## config.mk

```make
export PLATFORM = ihp-sg13g2
export DESIGN_NAME = ysyx_23060136_ifu_fetch
export DESIGN_NICKNAME = d
export VERILOG_FILES = /design/src/rtl/ysyx_23060136_ifu_fetch_pkg.sv /design/src/rtl/ysyx_23060136_ifu_fetch_out_reg.sv /design/src/rtl/ysyx_23060136_ifu_fetch.sv
export SDC_FILE = /design/constraint.sdc
export NUM_CORES = 1
export LEC_CHECK = 0
export ABC_AREA = 1
export BUFFER_PORTS_ARGS = -buffer_cell sg13g2_buf_4
export CELL_PAD_IN_SITES_DETAIL_PLACEMENT = 0
export CELL_PAD_IN_SITES_GLOBAL_PLACEMENT = 1
export CORE_AREA = 20 20 164 167
export DETAILED_ROUTE_END_ITERATION = 10
export DIE_AREA = 0 0 184 187
export HOLD_SLACK_MARGIN = 0.1
export PLACE_DENSITY_LB_ADDON = 0.12
export SETUP_SLACK_MARGIN = 0.05
export SYNTH_ARGS = -nofsm -noshare
export SYNTH_HDL_FRONTEND = slang
export SYNTH_SLANG_ARGS = --single-unit
```

## constraint.sdc

```tcl
create_clock -name clk -period 2.8 [get_ports clk]
set_input_delay 0.28 -clock clk [delete_from_list [all_inputs] [get_ports clk]]
set_output_delay 0.28 -clock clk [all_outputs]
set_load 0.005 [all_outputs]
```

## src/rtl/ysyx_23060136_ifu_fetch_pkg.sv

```systemverilog
// Shared IFU fetch types (ysyx_23060136_IFU_PKG) plus the core-wide defaults that live in
// ysyx_23060136_DEFINES: BITS_W and PC_RST. Optional feature: YSYX_23060136_IFU_MISALIGN_EXC_EN.
`ifndef ysyx_23060136_BITS_W
`define ysyx_23060136_BITS_W 32
`endif
`ifndef ysyx_23060136_PC_RST
`define ysyx_23060136_PC_RST 32'h8000_0000
`endif

package ysyx_23060136_IFU_PKG;
  localparam int IFU_BITS_W = `ysyx_23060136_BITS_W;

  typedef enum logic [1:0] {
    IDLE = 2'd0,
    REQ  = 2'd1,
    WAIT = 2'd2,
    DROP = 2'd3
  } fetch_state_t;

  typedef struct packed {
    logic [IFU_BITS_W-1:0] pc;
    logic [IFU_BITS_W-1:0] inst;
    logic                  fault;
    logic                  misalign;
  } ifu2_out_t;
endpackage

```

## src/rtl/ysyx_23060136_ifu_fetch_out_reg.sv

```systemverilog
// One-entry IFU2 output register: flush beats load, load beats clear-by-consume.
module ysyx_23060136_ifu_out_reg
  import ysyx_23060136_IFU_PKG::*;
(
  input  logic      clk,
  input  logic      rst,
  input  logic      flush,
  input  logic      load,
  input  ifu2_out_t load_data,
  input  logic      ready,
  output logic      valid,
  output ifu2_out_t data
);
  logic      valid_r;
  ifu2_out_t data_r;

  // Output entry update with flush > load > consume priority.
  always_ff @(posedge clk or posedge rst) begin
    if (rst) begin
      valid_r <= 1'b0;
      data_r  <= '0;
    end else if (flush) begin
      valid_r <= 1'b0;
      data_r  <= '0;
    end else if (load) begin
      valid_r <= 1'b1;
      data_r  <= load_data;
    end else if (valid_r && ready) begin
      valid_r <= 1'b0;
      data_r  <= '0;
    end else begin
      valid_r <= valid_r;
      data_r  <= data_r;
    end
  end

  assign valid = valid_r;
  assign data  = data_r;
endmodule

```

## src/rtl/ysyx_23060136_ifu_fetch.sv

```systemverilog
// IFU2: single-outstanding instruction fetch with redirect drop and PC-counter stall.
// Optional misaligned-PC exception: define YSYX_23060136_IFU_MISALIGN_EXC_EN.
module ysyx_23060136_ifu_fetch
  import ysyx_23060136_IFU_PKG::*;
#(
  parameter int BITS_W = `ysyx_23060136_BITS_W
) (
  input  logic              clk,
  input  logic              rst,
  input  logic [BITS_W-1:0] IFU1_pc,
  input  logic              IFU_flush,
  output logic              IFU_stallIF,
  output logic              mem_req_valid,
  input  logic              mem_req_ready,
  output logic [BITS_W-1:0] mem_req_addr,
  input  logic              mem_rsp_valid,
  input  logic [BITS_W-1:0] mem_rsp_data,
  input  logic              mem_rsp_err,
  output logic              IFU2_valid,
  input  logic              IFU2_ready,
  output logic [BITS_W-1:0] IFU2_pc,
  output logic [BITS_W-1:0] IFU2_inst,
  output logic              IFU2_fault,
  output logic              IFU2_misalign
);
  fetch_state_t      state_r, state_nxt_s;
  logic              drop_pend_r, drop_pend_nxt_s;
  logic [BITS_W-1:0] req_addr_r;
  logic              out_valid_s, idle_go_s, mis_s, hs_s, load_s;
  ifu2_out_t         load_data_s, out_data_s;

  assign idle_go_s = (state_r == IDLE) && !IFU_flush && (!out_valid_s || IFU2_ready);
`ifdef YSYX_23060136_IFU_MISALIGN_EXC_EN
  assign mis_s = idle_go_s && (IFU1_pc[1:0] != 2'b00);
`else
  assign mis_s = 1'b0;
`endif
  assign hs_s   = (state_r == REQ) && mem_req_ready;
  assign load_s = ((state_r == WAIT) && mem_rsp_valid && !IFU_flush) || mis_s;

  // Load payload: a memory response, or a synthesized misaligned-PC fault.
  always_comb begin
    load_data_s = '{pc: req_addr_r, inst: mem_rsp_data, fault: mem_rsp_err, misalign: 1'b0};
    if (mis_s) begin
      load_data_s = '{pc: IFU1_pc, inst: {BITS_W{1'b0}}, fault: 1'b0, misalign: 1'b1};
    end else begin
      load_data_s = load_data_s;
    end
  end

  // Fetch FSM next-state; drop_pend remembers a redirect that hit an in-flight request.
  always_comb begin
    state_nxt_s     = state_r;
    drop_pend_nxt_s = drop_pend_r;
    case (state_r)
      IDLE: begin
        if (idle_go_s && !mis_s) state_nxt_s = REQ;
        else                     state_nxt_s = IDLE;
      end
      REQ: begin
        if (hs_s) begin
          state_nxt_s     = (drop_pend_r || IFU_flush) ? DROP : WAIT;
          drop_pend_nxt_s = drop_pend_r || IFU_flush;
        end else if (IFU_flush) begin
          drop_pend_nxt_s = 1'b1;
        end else begin
          state_nxt_s = REQ;
        end
      end
      WAIT: begin
        if (mem_rsp_valid) begin
          state_nxt_s = IDLE;
        end else if (IFU_flush) begin
          state_nxt_s     = DROP;
          drop_pend_nxt_s = 1'b1;
        end else begin
          state_nxt_s = WAIT;
        end
      end
      DROP: begin
        if (mem_rsp_valid) begin
          state_nxt_s     = IDLE;
          drop_pend_nxt_s = 1'b0;
        end else begin
          state_nxt_s = DROP;
        end
      end
      default: begin
        state_nxt_s     = IDLE;
        drop_pend_nxt_s = 1'b0;
      end
    endcase
  end

  // State, drop flag and the request address latched when leaving IDLE.
  always_ff @(posedge clk or posedge rst) begin
    if (rst) begin
      state_r     <= IDLE;
      drop_pend_r <= 1'b0;
      req_addr_r  <= {BITS_W{1'b0}};
    end else begin
      state_r     <= state_nxt_s;
      drop_pend_r <= drop_pend_nxt_s;
      if (idle_go_s && !mis_s) req_addr_r <= IFU1_pc;
      else                     req_addr_r <= req_addr_r;
    end
  end

  ysyx_23060136_ifu_out_reg u_out_reg (
    .clk       (clk),
    .rst       (rst),
    .flush     (IFU_flush),
    .load      (load_s),
    .load_data (load_data_s),
    .ready     (IFU2_ready),
    .valid     (out_valid_s),
    .data      (out_data_s)
  );

  // The PC counter moves once per accepted live request, on a misalign fault, and on every flush.
  assign IFU_stallIF   = !((hs_s && !drop_pend_r && !IFU_flush) || IFU_flush || mis_s);
  assign mem_req_valid = (state_r == REQ);
  assign mem_req_addr  = req_addr_r;
  assign IFU2_valid    = out_valid_s;
  assign IFU2_pc       = out_data_s.pc;
  assign IFU2_inst     = out_data_s.inst;
  assign IFU2_fault    = out_data_s.fault;
  assign IFU2_misalign = out_data_s.misalign;
endmodule

```

After elaboration in Yosys (flattened, before gate mapping)

Cells that the tools add are included.
Widths: inputs -> output; s select.

Mux-type cells: 19
Equal/unequal tests: 6
Reductions and logical operators: 19

Operator list:

| cell               | count |
|---|---|
| $mux 66            | 3 |
| $mux 1             | 10 |
| $logic_and 1x1->1  | 8 |
| $mux 2             | 4 |
| $pmux 2 s4         | 1 |
| $reduce_bool 3->1  | 2 |
| $eq 2x2->1 const B | 2 |
| $logic_not 1->1    | 4 |
| $ne 2x2->1 const B | 2 |
| $logic_or 1x1->1   | 3 |
| $ne 3x2->1 const B | 1 |
| $pmux 1 s3         | 1 |
| $reduce_and 3->1   | 1 |
| $eq 2x1->1 const B | 1 |
| $logic_not 2->1    | 1 |

Bits of input ports: 71
Output and inout bits: 101
Register bits: 102
Word-level logic and storage cells: 52

Logic depth before layout (Yosys ltp)

Gate-level depths: netlist (run 1).

Word-level depth: 6
Gate-level depth with buffers: 7
Mapped depth without buffers: 6

Modules after synthesis

A second synthesis (run 1) with hierarchy kept.

Cells, all modules: 464
Area total of the unflattened synthesis: 8266.4 um2

Modules (own cells, without submodules):

| module                    | sequential area each (um2) | instances | area each (um2) | cells an instance |
|---|---|---|---|---|
| ysyx_23060136_ifu_out_reg | 3282.2                     | 1         | 5156.5          | 294 |
| ysyx_23060136_ifu_fetch   | 1714.6                     | 1         | 3109.9          | 170 |

Least setup slack after synthesis (run 1)

No wires, ideal clock.

Path kind: input-to-reg
Start: input IFU_flush
End: register u_out_reg.data_r (netlist bit u_out_reg.data[19])
Required time: 2.682 ns
Stages on the path: 7
Buffers on the path: 2
Arrival: 0.752 ns
Slack: 1.930 ns
Library setup time: 0.118 ns
Path through: nor2_2 inv_2 nor2_2 buf_8 buf_2 nand2_1 nand2_1

Cells in the longest elaborated chain, start to end: 4
Elaborated cells on any way between the ends: 5
Those cells by class: 2 x mux; 3 x reduce/logical

RTL lines:

| element                | RTL line                              | text |
|---|---|---|
| start: declaration     | ysyx_23060136_ifu_fetch.sv:11         | `input logic IFU_flush,` |
| $logic_not 1->1        | ysyx_23060136_ifu_fetch.sv:39         | `assign load_s = ((state_r == WAIT) && mem_rsp_valid && !IFU_flush) \|\| mis_s;` |
| $logic_and 1x1->1      | ysyx_23060136_ifu_fetch.sv:39         |  |
| $mux 66                | ysyx_23060136_ifu_fetch_out_reg.sv:25 | `end else if (load) begin` |
| $mux 66                | ysyx_23060136_ifu_fetch_out_reg.sv:22 | `end else if (flush) begin` |
| end signal: assignment | ysyx_23060136_ifu_fetch_out_reg.sv:27 | `data_r <= load_data;` |
| end signal: assignment | ysyx_23060136_ifu_fetch_out_reg.sv:33 | `data_r <= data_r;` |
| end: declaration       | ysyx_23060136_ifu_fetch_out_reg.sv:15 | `ifu2_out_t data_r;` |

Parallel ways exist; a longest one is shown, timed or not.
A chain may end at the register's enable or synchronous reset.

Worst setup path after layout (run 1)

Start: register state_r[1]
End: register u_out_reg.data_r (netlist bit u_out_reg.data[21])

Cells in the longest elaborated chain, start to end: 5
Elaborated cells on any way between the ends: 6
Those cells by class: 1 x eq/ne; 2 x mux; 3 x reduce/logical

RTL lines:

| element                          | RTL line                              | text |
|---|---|---|
| start: declaration               | ysyx_23060136_ifu_fetch.sv:26         | `fetch_state_t state_r, state_nxt_s;` |
| start signal: assignment         | ysyx_23060136_ifu_fetch.sv:102        | `state_r <= state_nxt_s;` |
| $eq 2x2->1 *                     | ysyx_23060136_ifu_fetch.sv:39         |  |
| $logic_and 1x1->1 * (2 in a row) | ysyx_23060136_ifu_fetch.sv:39         |  |
| $mux 66                          | ysyx_23060136_ifu_fetch_out_reg.sv:25 |  |
| $mux 66                          | ysyx_23060136_ifu_fetch_out_reg.sv:22 |  |

Mark *: on every way between the ends. The rest lies on a longest branch, timed or not.

==> results, run 1 <==
- Dividing the detail-routed wire length by the instance count gives 27.27 um.
- With fillers left out, the area of the finished cells amounts to 11250 sq um.
- The CTS root buffer is buf_8.
- The first-pass GRT wire length is 28.21 mm.
- The endpoint type of the worst setup path is a flop.
- The leftover overflow at the end of global routing is 0.
- For the final routed database, the setup TNS stands at 0 ps.
- The fraction of layout cells with a size suffix above 1 is 28.09%.
- In this run the worst path has a maximum fanout of 8.
- Headroom to the max-slew limit came out at 87.91%.
- The final period demand of the worst path is 1371 ps.
- After synthesis the cells add up to 7873 sq um.
- At the end of routability-driven placement, the weighted congestion stood at 0.5519.
- Hold is met by 154.5 ps.
- The final routed DRC violation total is 0.
- The number of maximum-capacitance violations is 0.
- The post-cts hold buffer count is 0.
- The instance area after placement is 10440 sq um.
- The detailed router put a total of 9.588 mm of wire on Metal2.
- Yosys attributes the largest share of cell area to dfrbpq_1 63%, nand2_1 19%, nand3_1 12%.
- After detailed routing, the Metal3 layer carries 9.077 mm of wire.
- The total number of vias is 3651.
- The final number of hold-violating endpoints is 0.
- For this design the static power due to leakage is 670.7 nW.
- After layout, the worst path uses 48.97% of the clock period.
- The I/O pin total is 172.
- The endpoint of the most critical register-to-register path is u_out_reg.data[21].
- The clock latency at the later pin of the worst-skew pair is 290 ps.
- The count of port buffers added during placement is 170.
- The region available for standard cell placement spans 20620 sq um.
- The signed area change from the synthesized netlist to the final layout is 42.84%.
- The routed design uses 72 um of Metal4 wire.
- IR analysis of the VDD net gives a maximum drop of 0.006321 V.
- The number of standard cells in the final layout excluding fillers is 687.
- The max-fanout violation count came to 1.
- TritonCTS built the clock tree.
- The net count after synthesis is 533.
- The final antenna-violating net count is 0.
- The post-route worst setup slack is 1429 ps.
- After synthesis, the netlist uses 17 different library cells.
- The TritonCTS sink count is 101.
- The starting density of the core is 38.19%.
- The design received a total of 0 well taps at floorplan.
- The timing endpoint of the critical path is u_out_reg.data[21].
- The post-CTS setup-driven buffer insertion count is 0.
- The highest achievable clock rate is 729.3 MHz.
- Setup repair after global routing left no endpoint under its margin.
- For this run, the total global-route usage over all layers was measured as 7.403%.
- The net count of the finished layout is 749.
- The power density of the placed cells is 421.0 nW/um^2.
- Counting every instance in the synthesized netlist gives 462.
- The biggest area contributor in the post-synthesis netlist is dfrbpq_1.
- The floorplan step defined a die boundary enclosing 34410 sq um.
- The largest net degree at the start of global routing is 17.
- The path class of the tightest hold or removal check is primary input to flop.
- The worst hold path was traced through 3 stages.
- In this run the horizontal extent of the chip is 184 um.
- The number of setup violations in the final report is 0.
- The standard-cell row count is 38.
- The top layer reached by signal wires is Metal4.
- The number of buffers created by CTS is 17.
- The startpoint of the worst setup timing path is state_r[1].
- The routed design has 18.74 mm of wire.
- The H-tree level count is 4.
- The number of storage elements in the synthesis netlist is 101.
- The number of gates given a new drive strength after cts is 0.
- The count of cells along the worst register-to-register path is 7.
- The startpoint of the lowest-slack register-to-register path is state_r[1].
- The synthesized design devotes to its leading area cell type 62.85% of total area.
- Dividing the detail-routed via count by the number of cells gives 5.314.
- The critical path required time is 2970 ps.
- The count of inserted antenna diode cells is 0.
- Summing the sequential cell areas from Yosys gives 62.85% of the chip area.
- The y dimension of the die is 187 um.
- The number of global-route vias before repair is 3994.
- The detailed-placement wirelength estimate is 15.57 mm.
- The synthesis warning total is 1.
- Before CTS, the worst setup slack after placement is 1320 ps.
- For the final database, setup skew stands at 3.344 ps.
- The checks that failed: fanout limit.
- At the pin with the least slew margin, the transition time is 303.1 ps.
- For flop-to-flop paths, the worst setup slack is 1430 ps.
- The number of pins with negative max-slew slack in the final report is 0.
- The setup path with the least slack is of type flop to flop.
- The flow ran to the end, but the final reports show violations.
- The kind of launch point of the worst setup path is a flop.
- The iteration-0 DRC count of the detailed router is 121.
- After detailed placement, the design holds a cell count of 659.
- The initial antenna violation count was 0.
- Each instance of the synthesized netlist takes up on average 17.04 sq um.
- The number of buffers between clock root and the deepest sink is 2.
- Clock-pin slew was measured on the worst setup and hold paths at 30 ps.
- The arrival time reported for the critical path endpoint is 1540 ps.
- The pre-antenna-repair detailed-routing pass consisted of 4 iterations.
## layout make-up
cell class	instances	area, sq um
inverters	8	45.36
multi-input cells	319	2533
fillers	1164	9370
clock buffers	17	749.3
clock inverters	11	59.88
tie cells	1	7.258
flip-flops and latches	101	4948
repair buffers	230	2903
## how the worst min path moves through the flow
stage	from	end
after global placement	u_out_reg.data[64]	u_out_reg.data[64]
after detailed placement	u_out_reg.data[31]	u_out_reg.data[31]
final	IFU1_pc[26]	mem_req_addr[26]
after CTS	mem_rsp_data[29]	u_out_reg.data[31]
after global routing	mem_rsp_data[29]	u_out_reg.data[31]
after floorplan	drop_pend_r	drop_pend_r
## kinds of logic after synthesis
family | share of synthesized area (%)
and+or+nand+nor | 31.64
DFF | 62.85
buffers and inverters | 4.886
AOI/OAI and AO/OA | 0.5301
other | 0.09219
## routing by layer
metal	vias up	track usage, %
Metal5	-	0
Metal4	0	0
Metal3	21	12.55
Metal2	1623	17.68
Metal1	2007	-
## cells in the final DEF (no fill, tap or decap), types with 2 or more instances in the layout
cell      netlist  layout
dfrbpq_1      101     101
nand3_1       102     102
buf_16          0      16
nor2_1          2       2
buf_4           1     170
inv_1           7      18
nand2_1       204     204
a21oi_1         2       2
nand2b_1        3       3
buf_1          13      60
nor2_2          3       3
## state kept, by name, summed over array words and instances (netlist names)
name	count
mem_req_addr	32
state_r	2
u_out_reg.valid	1
u_out_reg.data	65
drop_pend_r	1
## synth_stat cells
master / n
inv_1: 7
buf_2: 15
a21oi_1: 2
buf_8: 4
tielo: 1
nor2_1: 2
nand2_1: 204
nand2_2: 1
inv_2: 1
buf_4: 1
nand2b_1: 3
dfrbpq_1: 101
buf_1: 13
a21oi_2: 1
o21ai_1: 1
nand3_1: 102
nor2_2: 3
## through the flow
step / total power (W) / utilization, %
finish: 0.004734 / 54.55
global route: 0.004937 / 54.55
CTS: 0.004789 / 54.55
detailed placement: 0.003483 / 50.62
global placement: 0.003475 / 50.62
floorplan: 0.002919 / -
## critical path, stage by stage (launching register included)
cell and delay, ps:
dfrbpq_1 240, nand3_1 300, buf_1 210, buf_1 150
buf_1 110, buf_1 140, nand3_1 70, nand2_1 50
## report_power, final
| part | total [W] | switching (W) | internal (W) |
|---|---|---|---|
| clock | 0.00129 | 0.000423 | 0.000866 |
| sequential | 0.00258 | 0.000174 | 0.00241 |
| combinational | 0.000861 | 0.000383 | 0.000478 |
No activity file was read; power rests on OpenSTA's default activity.
==> run 2, diff against run 1 <==
clock period = 1.38 ns   (was 2.8 ns; I/O delays follow)
==> run 2 against run 1 <==
Net effect: the run still ends with fanout limit unresolved; hold slack got worse by 34 ps; cell count increased by 11%; sequential power increased by 100%; core utilization increased by 6.2 points; die area unchanged; routed wire length increased by 10%; clock-buffer cell count unchanged; sequential share of layout area decreased by 4.5 points; sequential cell count unchanged; cell area increased by 11%; clock skew about the same.
==> results, run 2 (synthesis gave the netlist of run 1 again) <==
- The share of total power dissipated in sequential elements is 53.3%.
- The final routed DRC violation total is 0.
- The floorplan step defined a core boundary enclosing 20620 sq um.
- In this run the power spent charging and discharging nets is 0.002043 W.
- The switching power as a share of total power is 20.80%.
- The worst-case hold path end point is state_r[1].
- The number of buffers between clock root and the deepest sink is 2.
- The most frequent standard cell in the layout excluding fill and tap cells is nand2_1.
- The H-tree level count is 4.
- After the first detailed-routing iteration, the DRC count stood at 140.
- The worst voltage drop across the vdd grid is 0.01234 V.
- Of all nets on the critical path, the largest fanout is 6.
- The max-fanout violation count was 1.
- The cell total after placement is 668.
- The leakage component of the power is 621.9 nW.
- The internal power of the cells totals 0.007778 W.
- The standard-cell row count is 38.
- Data on the critical path arrives at its endpoint at 1010 ps.
- The flow inserted 0 tap cells.
- The global-route usage over all layers is 8.184%.
- In the final design database the tool counted 825 nets.
- Entering global routing, the biggest net connects 17 pins.
- In this run, the combinational gates consume 20.0% of the power.
- Setup violations remaining at the end of the flow were counted as 0.
- The horizontal die dimension is 184 um.
- The worst path in the final design needs a cycle of 1148 ps, including I/O delays and setup.
- The area of the die is 34410 sq um.
- After routing, the total negative slack on setup checks comes to 0 ps.
- The worst setup path is captured at an output pin.
- The final setup skew is 3.555 ps.
- The number of pins with negative max-slew slack in the final report is 0.
- In this run the most critical hold path is launched from mem_rsp_valid.
- In this run, the clock network consumes 26.7% of the power.
- The highest achievable clock rate is 871.3 MHz.
- The I/O pin total is 172.
- The initial antenna violation count is 0.
- The root buffer cell chosen for the clock tree is buf_8.
- Once detail routing completed, the nets flagged for antenna violations numbered 0.
- The clock latency at the later pin of the worst-skew pair is 300 ps.
- The part of the cycle the worst path needs is 83.17%.
- The first TritonRoute pass finished after 5 iterations.
- Setup repair after global routing left no endpoint under its margin.
- The first-pass GRT wire length is 31.26 mm.
- Summing all flip-flop and latch instances after layout gives 4948 sq um.
- In the detailed route, the total length drawn on Metal3 is 9.529 mm.
- The count of inserted antenna diode cells is 0.
- The worst setup path is launched from a flop.
- At the pin with the least slew margin, the transition time is 230.8 ps.
- The average wire per cell in the routed design is 27.02 um.
- The signed area change from the synthesized netlist to the final layout is 58.98%.
- Data on the critical path is required at its endpoint by 1240 ps.
- The floorplan step set the die height to 187 um.
- After layout, the design draws a total of 0.009822 W.
- After the flow finishes, the layout carries non-filler instances totaling 763.
- The routed via count divided by cell count is 5.265.
- The congestion estimate from routability-driven global placement came to 0.5522.
- In the layout the commonest cells are 204 x nand2_1, 172 x buf_4, 102 x nand3_1, 101 x dfrbpq_1, 67 x dlygate4sd3_1.
- The fraction of layout cells with a size suffix above 1 is 27.26%.
- The detailed router put a total of 11.01 mm of wire on Metal2.
- The count of cells along the worst register-to-register path is 7.
- Once the floorplan was initialized, standard cells occupied 38.19% of the core.
- The Metal4 wire length is 79 um.
- The share of the core filled with cells is 60.71%.
- In this run the critical register-to-register path is launched from state_r[0].
- The final number of hold-violating endpoints is 0.
- In this run the tightest slew margin relative to its limit is 90.79%.
- The total area of multi-input combinational cells is 2533 sq um.
- The overall routed net length is 20.62 mm.
- The number of cells traversed by the worst hold path is 4.
- The top layer reached by signal wires is Metal4.
- The register with the most flip-flops in the layout has 65 of them.
- Max-cap violations in this run came to 0.
- The clock tree from TritonCTS is done.
- The flow ran to the end, but the final reports show violations.
- Summing over every cut layer, the via total after detailed routing is 4017.
- Setup slack on the worst reg-to-reg path comes out at 270 ps.
- The number of global-route vias before repair was 4453.
- Once detailed placement completed, the half-perimeter wirelength came to 16.21 mm.
- The count of port buffers added during placement is 170.
- The endpoint identified for the worst register-to-register timing path is u_out_reg.data[29].
- The filler cells instantiated in the layout total 1059.
- The final reports fail on fanout limit.
- The clock-pin transition on the worst setup and hold timing paths is 30 ps.
- The critical path in this run is classified as flop to output pin.
- The leftover overflow at the end of global routing is 0.
- The power density of the placed cells is 784.8 nW/um^2.
- The path class of the tightest hold or removal check is primary input to flop.
- The number of buffers created by CTS is 17.
- The post-CTS setup-driven buffer insertion count is 0.
- Clock tree synthesis found a total of 101 sinks.
[run 2: cell types whose count changed in the layout (fill, tap and decap cells not counted), sizes merged]
cell         previous run  this run
buf                   247       256
dlygate4sd3             0        67
[run 2: worst max-delay path, cell delays in order (launching register included)]
cell      delay, ps
dfrbpq_1        220
inv_1            80
nand2_1         150
nor2_1           90
a21oi_1          80
buf_4            90
[run 2: layout make-up]
type	instances	area share [%]
Clock buffer	17	5.987
Timing Repair Buffer	306	33.33
Sequential cell	101	39.53
Multi-Input combinational cell	319	20.24
Inverter	8	0.3769
Tie cell	1	0.05799
Clock inverter	11	0.4784
[run 2: power by group through the flow]
stage	clock (W)	combinational, W	sequential (W)
6_report	0.00262	0.00197	0.00524
5_1_grt	0.00276	0.00217	0.00531
3_5_place_dp	0	0.00188	0.00528
2_1_floorplan	0	0.000735	0.00517
3_3_place_gp	0	0.00186	0.00528
4_1_cts	0.00266	0.00201	0.00525
[run 2: worst max-delay path by stage]
stage,from,end,slack [ps],cells past startpoint
3_3_place_gp,IFU_flush,u_out_reg.data[55],270,8
5_1_grt,state_r[1],IFU_stallIF,130,5
3_5_place_dp,IFU_flush,u_out_reg.data[29],270,8
6_report,state_r[1],IFU_stallIF,230,5
2_1_floorplan,rst,drop_pend_r,150,1
4_1_cts,state_r[1],IFU_stallIF,250,5
[run 2: repair_timing]
| item | 4_1_cts | 5_1_grt |
|---|---|---|
| gates resized for setup | 0 | 0 |
| endpoints found under the hold margin | 70 | 0 |
| setup endpoints to repair | 0 | 0 |
| hold buffers | 67 | 0 |
[run 2: metrics by stage]
stage / cell area [sq um] / hold slack, ps / worst slack, ps
2_1_floorplan: 7875 / 239.1 / 150.9
3_3_place_gp: 10610 / 286.6 / 271.6
3_5_place_dp: 10610 / 290.8 / 265.3
4_1_cts: 12520 / 100.2 / 248.7
5_1_grt: 12520 / 127.4 / 133.7
6_report: 12520 / 120.3 / 232.3
[run 2: routing by layer]
layer	vias up	GRT usage, %
Metal1	2168	-
Metal2	1828	20.52
Metal3	21	13.14
Metal4	0	0
Metal5	-	0
==> run 3, diff against run 2 <==
ABC_AREA = 0   (was 1)
CORE_AREA = 20 20 161 164   (was 20 20 164 167)
DIE_AREA = 0 0 181 184   (was 0 0 184 187)
clock period = 1.2 ns   (was 1.38 ns; I/O delays follow)
==> run 3 against run 2 <==
Net effect: synthesized cell count fell by 16%; clock skew rose by 5.5 ps; sequential share of layout area rose by 0.79 points; clock power rose by 15%; sequential cell count did not move; the flow still finishes with violations (fanout limit); clock-buffer cell count did not move; first-iteration DRC count fell by 41%; routed wire length fell by 10%; critical endpoint is now mem_req_addr[0]; total power rose by 18%; cell area fell by 2.0%.
==> results, run 3 <==
- The critical path required time is 1380 ps.
- The maximum fanout encountered on the critical timing path is 8.
- The I/O pin total is 172.
- Setup repair after global routing could not meet its margin everywhere.
- No sink is reached through more buffers than the 2 on the longest clock path.
- Row generation in the floorplan step produced 37 rows.
- The share of the core filled with cells is 62.38%.
- The fraction of layout cells with a size suffix above 1 is 30.48%.
- The wire-length estimate of the detail-placed layout is 14.51 mm.
- Sorting the synthesized cells by how often they occur yields 101 x dfrbpq_1, 70 x inv_1, 70 x o21ai_1, 65 x nand3_1, 32 x mux2_1.
- The classification of the worst setup path is primary input to flop.
- Registers take 4948 sq um.
- For this design the ratio of total power to cell area is 945.6 nW/um^2.
- The dominant cell type by area after synthesis is dfrbpq_1.
- The classification of the worst-slack hold path is primary input to flop.
- Setup violations remaining at the end of the flow were counted as 0.
- The floorplan step defined a core boundary enclosing 19670 sq um.
- The number of distinct library cells after synthesis is 22.
- In the synthesized netlist the dominant register cell turns out to be dfrbpq_1.
- Summing all multi-input logic gate instances after layout gives 1985 sq um.
- Of the available clock period, the critical path in the final layout requires 91.90%.
- The max-fanout violation count is 1.
- The signed area change from the synthesized netlist to the final layout is 58.53%.
- Timing would allow up to 906.8 MHz.
- In this run the vertical extent of the chip is 184 um.
- CTS built an H-tree with a depth of 4.
- The most used cell along the critical path is buf_4.
- The clock-pin transition on the worst setup and hold timing paths is 30 ps.
- The TritonCTS sink count is 101.
- The library cells used most frequently in the layout, excluding fill and tap cells, are 171 x buf_4, 101 x dfrbpq_1, 80 x inv_1, 70 x o21ai_1, 69 x dlygate4sd3_1.
- Global routing finished with a remaining overflow of 0.
- STA classifies the critical path endpoint as a flop.
- Across all layers, the routed design uses 3526 vias.
- The kind of launch point of the worst setup path is a primary input.
- The clock latency at the later pin of the worst-skew pair is 300 ps.
- The number of inserted filler cells in the final layout is 951.
- The final period demand of the worst path is 1103 ps.
- Of the post-synthesis cell area, the dominant cell type holds 63.92%.
- Dividing the detail-routed wire length by the instance count gives 26.79 um.
- For the pin with the worst max-slew slack, the measured transition is 237.4 ps.
- The net count after synthesis is 457.
- For this run, the slowest stage of the critical path takes 360 ps.
- At the worst endpoint, the arrival time is 1280 ps.
- For this run, design rule violations remaining after detail routing come to 0.
- The flow ran to the end, but the final reports show violations.
- The first routing iteration left 83 violations.
- The synthesis warning total is 1.
- The largest net degree at the start of global routing is 17.
- IR analysis of the VDD net gives a maximum drop of 0.01485 V.
- The final layout contains routed wiring with a total length of 18.46 mm.
- A synthesized cell averages 20.05 sq um.
- Walking the worst path, the cells encountered are dlygate4sd3_1 -> buf_4 -> nor3_2 -> o21ai_1 -> buf_4 -> buf_2 -> mux2_1.
- TritonCTS built the clock tree.
- The final reports fail on fanout limit.
- Setup total negative slack on the finished layout was measured at 0 ps.
- The worst hold slack across all endpoints is 146.9 ps.
- At the end of the flow, the number of nets in the layout was 751.
- The final setup skew is 9.092 ps.
- The number of pins with negative max-slew slack in the final report is 0.
- The register with the most flip-flops in the layout has 65 of them.
- The CTS root buffer is buf_8.
- Summing the sequential cell areas from Yosys gives 63.92% of the chip area.
- For this run, the total global-route usage over all layers was measured as 7.693%.
- Buffers placed on the I/O ports in this run total 170.
- The horizontal die dimension is 181 um.
- In the routed layout, each cell is associated on average with a via count of 5.118.
- The leakage component of the power is 584.9 nW.
- The initial antenna violation count is 0.
- 0 antenna diodes ended up in the layout.
- The first global-routing pass estimated 28.68 mm of wire.
- Tap insertion was completed with 0 tapcells.
- The floorplan step defined a die boundary enclosing 33300 sq um.
- The number of storage elements in the synthesis netlist is 101.
- Ranked by total cell area, the synthesized netlist is headed by dfrbpq_1 64%, o21ai_1 8.2%, nand3_1 7.6%.
- The number of maximum-capacitance violations is 0.
- The global placer's final weighted congestion is 0.5933.
- Synthesis produced 386 cells.
- The final number of hold-violating endpoints is 0.
- The first detailed-routing pass ran for 4 iterations.
- The number of global-route vias before repair was 4065.
- The cell area after technology mapping is 7740 sq um.
- For this configuration, the core starts out at a cell density of 39.35%.
- By instance count, the leading cell after synthesis is dfrbpq_1.
- The final antenna-violating net count is 0.
- The relative max-transition margin is 90.53%.
- The most frequent standard cell in the layout excluding fill and tap cells is buf_4.
- The slowest stage of the critical path belongs to the cell dlygate4sd3_1.
- Counting the buffers created by CTS gives 17.
-- run 3: worst paths after layout --
check	start	endpoint	slack [ps]	cells after the start
max in group asynchronous	rst	u_out_reg.data[6]	350	5
min in group asynchronous	rst	mem_req_addr[17]	430	3
min	mem_rsp_valid	drop_pend_r	150	4
min reg2reg	u_out_reg.data[47]	u_out_reg.data[47]	300	2
max	IFU_flush	mem_req_addr[0]	100	7
max reg2reg	u_out_reg.valid	mem_req_addr[0]	120	5
-- run 3: cell type report --
| type | count | share of cell area, % |
|---|---|---|
| flip-flops and latches | 101 | 40.32 |
| multi-input cells | 185 | 16.18 |
| clock inverters | 11 | 0.4879 |
| tie cells | 1 | 0.05915 |
| repair buffers | 304 | 33.70 |
| inverters | 70 | 3.149 |
| clock buffers | 17 | 6.107 |
-- run 3: cells by family after synthesis --
family	Yosys count	share of synthesized area [%]
DFF	101	63.92
and+or+nand+nor	76	9.001
AOI/OAI and AO/OA	77	9.095
other	1	0.09377
muxes	32	7.501
buffers and inverters	99	10.38
-- run 3: worst max-delay path, delay by kind of cell --
kind	cells	cell delay (ps)
mux	1	190
buf+inv	4	840
simple gates	1	40
compound gates	1	90
-- run 3: per-stage QoR --
stage | setup slack, ps | instances | cell area, sq um | total power (W)
after global routing | 43.88 | 689 | 12270 | 0.01211
after detailed placement | 89.89 | 592 | 10320 | 0.008528
after CTS | 73.99 | 689 | 12260 | 0.01172
final | 97.21 | 689 | 12270 | 0.01160
after floorplan | 351.0 | 386 | 7746 | 0.007140
after global placement | 103.3 | 592 | 10320 | 0.008496
-- run 3: what timing repair did --
item | 4_1_cts | 5_1_grt
setup endpoints to repair | 0 | 16
hold buffers | 69 | 0
setup buffers | 0 | 0
hold endpoints to repair | 69 | 0
gates resized for setup | 0 | 4
-- run 3: layer usage --
| layer | track usage, % | wire length, um | vias up |
|---|---|---|---|
| Metal1 | - | - | 1954 |
| Metal2 | 18.26 | 9727 | 1560 |
| Metal3 | 13.09 | 8686 | 12 |
| Metal4 | 0 | 42 | 0 |
| Metal5 | 0 | 0 | - |
-- run 3: power by group --
group | switching (W) | internal, W
clock | 0.000974 | 0.00202
combinational | 0.000932 | 0.00157
sequential | 0.000424 | 0.00568
total | 0.00233 | 0.00927
